File: config.mk
export PLATFORM = ihp-sg13g2
export DESIGN_NAME = cu_sequencer
export DESIGN_NICKNAME = d
export VERILOG_FILES = /design/src/rtl/proc_ctrl_pkg.sv /design/src/rtl/cu_decode.sv /design/src/rtl/cu_sequencer.sv
export SDC_FILE = /design/constraint.sdc
export NUM_CORES = 1
export LEC_CHECK = 0
export BUFFER_PORTS_ARGS = -buffer_cell sg13g2_buf_2
export CORE_AREA = 22 22 107 110
export CTS_CLUSTER_SIZE = 7
export DETAILED_ROUTE_END_ITERATION = 12
export DIE_AREA = 0 0 129 132
export PLACE_DENSITY = 0.76
export SYNTH_ARGS = -nofsm -noshare
export SYNTH_HDL_FRONTEND = slang
export SYNTH_SLANG_ARGS = --single-unit
File: constraint.sdc
create_clock -name CLK -period 1 [get_ports CLK]
set_input_delay 0.05 -clock CLK [delete_from_list [all_inputs] [get_ports CLK]]
set_output_delay 0.05 -clock CLK [all_outputs]
set_load 0.02 [all_outputs]
File: src/rtl/proc_ctrl_pkg.sv
// Shared control encodings for the CS147DV datapath: states, opcodes, ALU codes, mux selects.
// Constants only; no timing.
package proc_ctrl_pkg;

    typedef enum logic [2:0] {
        ST_FETCH  = 3'd0,
        ST_DECODE = 3'd1,
        ST_EXE    = 3'd2,
        ST_MEM    = 3'd3,
        ST_WB     = 3'd4
    } state_t;

    // Control-flow class of the latched instruction
    typedef enum logic [2:0] {
        FLOW_SEQ  = 3'd0,
        FLOW_BEQ  = 3'd1,
        FLOW_BNE  = 3'd2,
        FLOW_JUMP = 3'd3,
        FLOW_JR   = 3'd4
    } flow_t;

    localparam logic [5:0] OP_RTYPE = 6'h00;
    localparam logic [5:0] OP_J     = 6'h02;
    localparam logic [5:0] OP_JAL   = 6'h03;
    localparam logic [5:0] OP_BEQ   = 6'h04;
    localparam logic [5:0] OP_BNE   = 6'h05;
    localparam logic [5:0] OP_ADDI  = 6'h08;
    localparam logic [5:0] OP_LW    = 6'h23;
    localparam logic [5:0] OP_SW    = 6'h2B;

    localparam logic [5:0] FN_JR    = 6'h08;

    // ALU codes share the R-type funct numbering
    localparam logic [5:0] ALU_NOP  = 6'h00;
    localparam logic [5:0] ALU_ADD  = 6'h20;
    localparam logic [5:0] ALU_SUB  = 6'h22;

    localparam logic [1:0] PC_SEL_INC    = 2'd0;
    localparam logic [1:0] PC_SEL_BRANCH = 2'd1;
    localparam logic [1:0] PC_SEL_JUMP   = 2'd2;
    localparam logic [1:0] PC_SEL_RS     = 2'd3;

    localparam logic [1:0] WB_SEL_ALU = 2'd0;
    localparam logic [1:0] WB_SEL_MEM = 2'd1;
    localparam logic [1:0] WB_SEL_PC1 = 2'd2;

    localparam logic [4:0] REG_RA = 5'd31;

endpackage

File: src/rtl/cu_decode.sv
// Instruction decoder: IR -> ALU op, writeback class/address, memory class, flow type, illegal.
// Purely combinational, zero latency.
module cu_decode
    import proc_ctrl_pkg::*;
#(
    parameter int ADDR_BITS = 5
) (
    input  logic [31:0]          i_ir,
    output logic [5:0]           o_alu_oprn,
    output logic                 o_rf_wr,
    output logic [ADDR_BITS-1:0] o_rf_addr_w,
    output logic [1:0]           o_wb_sel,
    output logic                 o_mem_rd,
    output logic                 o_mem_wr,
    output flow_t                o_flow,
    output logic                 o_illegal
);

    logic [5:0] w_op;
    logic [4:0] w_rt;
    logic [4:0] w_rd;
    logic [5:0] w_funct;
    logic       w_unused_ir;

    assign w_op        = i_ir[31:26];
    assign w_rt        = i_ir[20:16];
    assign w_rd        = i_ir[15:11];
    assign w_funct     = i_ir[5:0];
    // rs goes straight to the register file; shamt has no consumer here
    assign w_unused_ir = ^{i_ir[25:21], i_ir[10:6]};

    always_comb begin
        o_alu_oprn  = ALU_NOP;
        o_rf_wr     = 1'b0;
        o_rf_addr_w = ADDR_BITS'(w_rd);
        o_wb_sel    = WB_SEL_ALU;
        o_mem_rd    = 1'b0;
        o_mem_wr    = 1'b0;
        o_flow      = FLOW_SEQ;
        o_illegal   = 1'b0;
        case (w_op)
            OP_RTYPE: begin
                o_alu_oprn = w_funct;
                if (w_funct == FN_JR) o_flow  = FLOW_JR;
                else                  o_rf_wr = 1'b1;
            end
            OP_ADDI: begin
                o_alu_oprn  = ALU_ADD;
                o_rf_wr     = 1'b1;
                o_rf_addr_w = ADDR_BITS'(w_rt);
            end
            OP_LW: begin
                o_alu_oprn  = ALU_ADD;
                o_rf_wr     = 1'b1;
                o_rf_addr_w = ADDR_BITS'(w_rt);
                o_wb_sel    = WB_SEL_MEM;
                o_mem_rd    = 1'b1;
            end
            OP_SW: begin
                o_alu_oprn = ALU_ADD;
                o_mem_wr   = 1'b1;
            end
            OP_BEQ: begin
                o_alu_oprn = ALU_SUB;
                o_flow     = FLOW_BEQ;
            end
            OP_BNE: begin
                o_alu_oprn = ALU_SUB;
                o_flow     = FLOW_BNE;
            end
            OP_J: o_flow = FLOW_JUMP;
            OP_JAL: begin
                o_flow      = FLOW_JUMP;
                o_rf_wr     = 1'b1;
                o_rf_addr_w = ADDR_BITS'(REG_RA);
                o_wb_sel    = WB_SEL_PC1;
            end
            default: o_illegal = 1'b1;
        endcase
    end

endmodule

File: src/rtl/cu_sequencer.sv
// Five-state multi-cycle control sequencer (FETCH, DECODE, EXE, MEM, WB); every instruction takes 5 cycles.
// Outputs are combinational from state and IR and are all forced low while RST is high.
module cu_sequencer
    import proc_ctrl_pkg::*;
#(
    parameter int DATA_WIDTH = 32,
    parameter int ADDR_BITS  = 5
) (
    input  logic                  CLK,
    input  logic                  RST,
    input  logic [DATA_WIDTH-1:0] MEM_DATA,
    input  logic                  ZERO,
    output logic                  RF_READ,
    output logic                  RF_WRITE,
    output logic [ADDR_BITS-1:0]  RF_ADDR_R1,
    output logic [ADDR_BITS-1:0]  RF_ADDR_R2,
    output logic [ADDR_BITS-1:0]  RF_ADDR_W,
    output logic                  MEM_READ,
    output logic                  MEM_WRITE,
    output logic [5:0]            ALU_OPRN,
    output logic [1:0]            WB_SEL,
    output logic                  PC_LOAD,
    output logic [1:0]            PC_SEL,
    output logic [2:0]            STATE,
    output logic                  ILLEGAL
);

    state_t                r_state;
    state_t                w_next;
    logic [DATA_WIDTH-1:0] r_ir;
    logic                  r_taken;
    logic                  r_illegal;

    logic [5:0]            w_alu_oprn;
    logic                  w_rf_wr;
    logic [ADDR_BITS-1:0]  w_rf_addr_w;
    logic [1:0]            w_wb_sel;
    logic                  w_mem_rd;
    logic                  w_mem_wr;
    flow_t                 w_flow;
    logic                  w_illegal;
    logic                  w_taken;

    cu_decode #(.ADDR_BITS(ADDR_BITS)) u_decode (
        .i_ir        (r_ir[31:0]),
        .o_alu_oprn  (w_alu_oprn),
        .o_rf_wr     (w_rf_wr),
        .o_rf_addr_w (w_rf_addr_w),
        .o_wb_sel    (w_wb_sel),
        .o_mem_rd    (w_mem_rd),
        .o_mem_wr    (w_mem_wr),
        .o_flow      (w_flow),
        .o_illegal   (w_illegal)
    );

    assign w_taken = ((w_flow == FLOW_BEQ) &&  ZERO) ||
                     ((w_flow == FLOW_BNE) && !ZERO);

    always_ff @(posedge CLK or posedge RST) begin
        if (RST) begin
            r_state   <= ST_FETCH;
            r_ir      <= '0;
            r_taken   <= 1'b0;
            r_illegal <= 1'b0;
        end else begin
            r_state <= w_next;
            if (r_state == ST_FETCH)                r_ir      <= MEM_DATA;
            if (r_state == ST_EXE)                  r_taken   <= w_taken;
            if (r_state == ST_DECODE && w_illegal)  r_illegal <= 1'b1;
        end
    end

    always_comb begin
        w_next     = ST_FETCH;
        RF_READ    = 1'b0;
        RF_WRITE   = 1'b0;
        RF_ADDR_R1 = '0;
        RF_ADDR_R2 = '0;
        RF_ADDR_W  = '0;
        MEM_READ   = 1'b0;
        MEM_WRITE  = 1'b0;
        ALU_OPRN   = ALU_NOP;
        WB_SEL     = WB_SEL_ALU;
        PC_LOAD    = 1'b0;
        PC_SEL     = PC_SEL_INC;
        STATE      = 3'd0;
        ILLEGAL    = 1'b0;

        case (r_state)
            ST_FETCH:  w_next = ST_DECODE;
            ST_DECODE: w_next = ST_EXE;
            ST_EXE:    w_next = ST_MEM;
            ST_MEM:    w_next = ST_WB;
            default:   w_next = ST_FETCH;
        endcase

        // Reset masks every output so an abandoned instruction can't strobe anything
        if (!RST) begin
            STATE      = r_state;
            ILLEGAL    = r_illegal;
            RF_ADDR_R1 = ADDR_BITS'(r_ir[25:21]);
            RF_ADDR_R2 = ADDR_BITS'(r_ir[20:16]);
            RF_ADDR_W  = w_rf_addr_w;
            case (r_state)
                ST_FETCH:  MEM_READ = 1'b1;
                ST_DECODE: RF_READ  = 1'b1;
                ST_EXE: begin
                    RF_READ  = 1'b1;
                    ALU_OPRN = w_alu_oprn;
                end
                ST_MEM: begin
                    MEM_READ  = w_mem_rd;
                    MEM_WRITE = w_mem_wr;
                end
                ST_WB: begin
                    PC_LOAD  = 1'b1;
                    RF_WRITE = w_rf_wr;
                    WB_SEL   = w_wb_sel;
                    case (w_flow)
                        FLOW_BEQ, FLOW_BNE: PC_SEL = r_taken ? PC_SEL_BRANCH : PC_SEL_INC;
                        FLOW_JUMP:          PC_SEL = PC_SEL_JUMP;
                        FLOW_JR:            PC_SEL = PC_SEL_RS;
                        default:            PC_SEL = PC_SEL_INC;
                    endcase
                end
                default: ;
            endcase
        end
    end

endmodule

==> results summary <==
The flow inserted 0 tap cells. The dominant combinational cell family by area after synthesis is simple AND/OR/NAND/NOR gates. The number of antenna violations at the first check in global routing is 0.

For the worst setup path, the data arrival time is around 1.2 ns. The instance count after placement with tap cells included came out at 265. After Yosys synthesis, and, or, nand and nor cells account for 23.46% of the synthesized area. The detailed-placement wirelength estimate came out at around 5.7 mm. The peak ir drop on the vdd network came out at 6.689 mV. The post-synthesis xor/xnor area fraction came out at less than 1%.

The area fraction in compound gates after synthesis is between 7 and 8%. The count of vias placed by the detailed router is 1649. Summing internal, switching and leakage power gives approximately 2.7 mW.

Clock-pin slew was measured on the worst setup and hold paths at 0.04 ns. Across all setup checks in the final design, the least slack found is -0.2020 ns. In this run, synthesis produced a sequential element count of 32.

The maximum number of pins on one net before global-route repair is 9. The worst hold margin came out at 0.01997 ns. The top-area cell type share of the netlist area is 48.84%.

The measured slew at the worst slew-check pin is between 0.2 and 0.25 ns. Before antenna repair, the detailed router went through 4 iterations. The largest fanout on the critical path is 8. The maximum operating frequency is 832.0 MHz. The static leakage power is a little over 200 nW. For this run, the number of standard cells in the final layout without fillers is 297. The row count is 23. The power per standard cell area is 572.4 nW/um2. For this run, design rule violations remaining after detail routing come to 0. The post-route netlist has 45.12% of its cells at a drive strength greater than 1. Routability-driven placement finished with a final weighted congestion of 0.5235. The post-synthesis cell area came out at 3210 um2. The run finished, with violations left.

The count of input and output buffers is 63. For this configuration, the core starts out at a cell density of 43.70%. Measured along the y axis, the die boundary spans 132 um. STA puts the critical path data required time at 0.95 ns. The mean cell area of the mapped netlist is 17.83 um2. Between clock sinks in the finished design, the worst skew comes to just under 0.004 ns. The final hold violation count was 0. The detailed router's first-iteration violation count is 82.

The gate count of the mapped netlist came out at 180. The die covers between 15000 and 20000 um2. The total CTS buffers came out at 9.

TritonCTS built the clock tree. The final max-slew violation count is 0. The number of antenna cells inserted is 0. Global routing consumed, over all layers together, about 5.9% of the routing resources. Setup repair after global routing could not meet its margin everywhere. The first-pass GRT wire length is 10.78 mm. The worst setup path is of the reg2out kind. The final reports fail on negative setup slack. The final layout contains 334 nets. In this run the clock root is driven by a buf_4. The width of the die is approximately 130 um.

The post-place setup slack came out at -0.01812 ns. The normalized max-slew margin is 90.82%. The number of global-route vias before repair is 1719. The total overflow left after global routing is 0. Setup violations remaining at the end of the flow were counted as 17. The worst setup path is captured at an output port. 69 I/O pins were placed. Among all cell types in the netlist, the one instantiated most often is dfrbpq_1. The maximum buffer depth of the clock tree came out at 2.

The H-tree depth came out at 3. The core box area is 7345 um2. In this run the worst hold path is classified as in2reg. The sum of routed wire length over all layers is 7.616 mm. Multiplexer cells account for 14.13% of the synthesized area. The area growth from synthesis to layout is 46.98%. By area the synthesized netlist is led by dfrbpq_1 49%, mux2_1 14%, nor2b_1 4.0%. The commonest cells after synthesis are 32 x dfrbpq_1, 25 x mux2_1, 14 x nor2b_1. STA classifies the critical path startpoint as a register. Counting every sink on the clock net gives 32.

The unique cell type count in the Yosys netlist came out at 27. The cell type contributing the most total cell area after synthesis is dfrbpq_1. Once detail routing completed, the nets flagged for antenna violations numbered 0.

The routed wirelength normalized by instance count came out at around 26 um. Of the synthesized area, sequential elements account for 48.84%. The most used flip-flop cell after synthesis is dfrbpq_1. The routed design could run at a clock period as short as 1.202 ns. The clock reaches the later pin of the worst-skew pair after roughly 0.22 ns. The net count of the mapped netlist is 215. The number of max-fanout violations in the final report came out at 0.

Dividing the final minimum period by the clock period gives 120.2%. The Yosys warning count came out at 1. Dividing the detail-routed via count by the number of cells gives roughly 5.6. Max-cap violations in this run came to 0.
-- through the flow --
step           instance area (um2)  setup TNS, ns  utilization [%]
2_1_floorplan                 3211              0                -
3_3_place_gp                  3963       -0.02088            53.95
3_5_place_dp                  3963       -0.09749            53.95
4_1_cts                       4414         -3.043            60.10
5_1_grt                       4717         -4.114            64.23
6_report                      4717         -2.830            64.23
-- critical path: stages (launching register included) --
cell and delay [ns]:
dfrbpq_2 0.21, nor2b_2 0.12, a22oi_1 0.11, buf_4 0.12, or4_1 0.20, and3_1 0.09, buf_8 0.08
-- layout by cell type (no fill, tap or decap), types with 6 or more instances in the layout --
cell type      netlist  layout
buf_2                7      62
buf_1                3      31
mux2_1              25      25
dfrbpq_1            32      19
buf_8                1      17
dfrbpq_2             0      13
nor2b_1             14      12
buf_4                1      12
o21ai_1             10      10
nor2_1              13       8
dlygate4sd3_1        0       7
nand2_1              7       6
a21oi_1             10       6
or4_1                6       6
and2_1               8       6
-- logic make-up after synthesis --
group | after synthesis
buffers and inverters | 20
AND/OR/NAND/NOR | 76
flip-flops | 32
multiplexers | 25
XOR/XNOR | 2
AO/OA/AOI/OAI | 25
-- repair_timing --
item                       4_1_cts  5_1_grt
hold endpoints to repair         3        4
cloned                           0        0
pin swaps                       23       16
setup endpoints to repair       19       21
setup buffers                    7       10
hold buffers                     3        4
gates resized for setup         38       29
-- sequential cells by signal, indices dropped and copies added, names as in the netlist --
name and flops:
r_taken 1, r_state 3, r_illegal 1, r_ir 27
-- power by group --
| part | switching (mW) | internal [mW] |
|---|---|---|
| sequential | 0.0273 | 1.75 |
| clock | 0.292 | 0.328 |
| combinational | 0.135 | 0.170 |
| total | 0.454 | 2.25 |
-- final timing paths --
kind,end,depth (start not counted),slack [ns],start
max,RF_ADDR_W[0],6,-0.20,r_ir[29]$_DFFE_PP0P_
min,r_ir[24]$_DFFE_PP0P_,2,0.02,MEM_DATA[24]
max reg2reg,r_ir[22]$_DFFE_PP0P_,5,0.05,r_state[0]$_DFF_PP0_
min reg2reg,r_state[0]$_DFF_PP0_,1,0.30,r_state[2]$_DFF_PP0_
max in group asynchronous,r_ir[0]$_DFFE_PP0P_,4,0.43,RST
min in group asynchronous,r_ir[29]$_DFFE_PP0P_,3,0.27,RST
-- metal layers --
metal	vias to the layer above	share of wire [%]	global-route usage, %	routed length (um)
Metal1	889	-	-	-
Metal2	734	52	13.92	3935
Metal3	26	46	10.04	3493
Metal4	0	2.5	0	187
Metal5	-	0	0	0
-- final cells by class --
type / count / area, um2
multi-input combinational: 128 / 1595
timing repair buffer: 120 / 1346
fill: 374 / 2627
sequential: 32 / 1591
clock buffer: 9 / 130.6
inverter: 8 / 54.43
(Power assumes the default switching activity.)
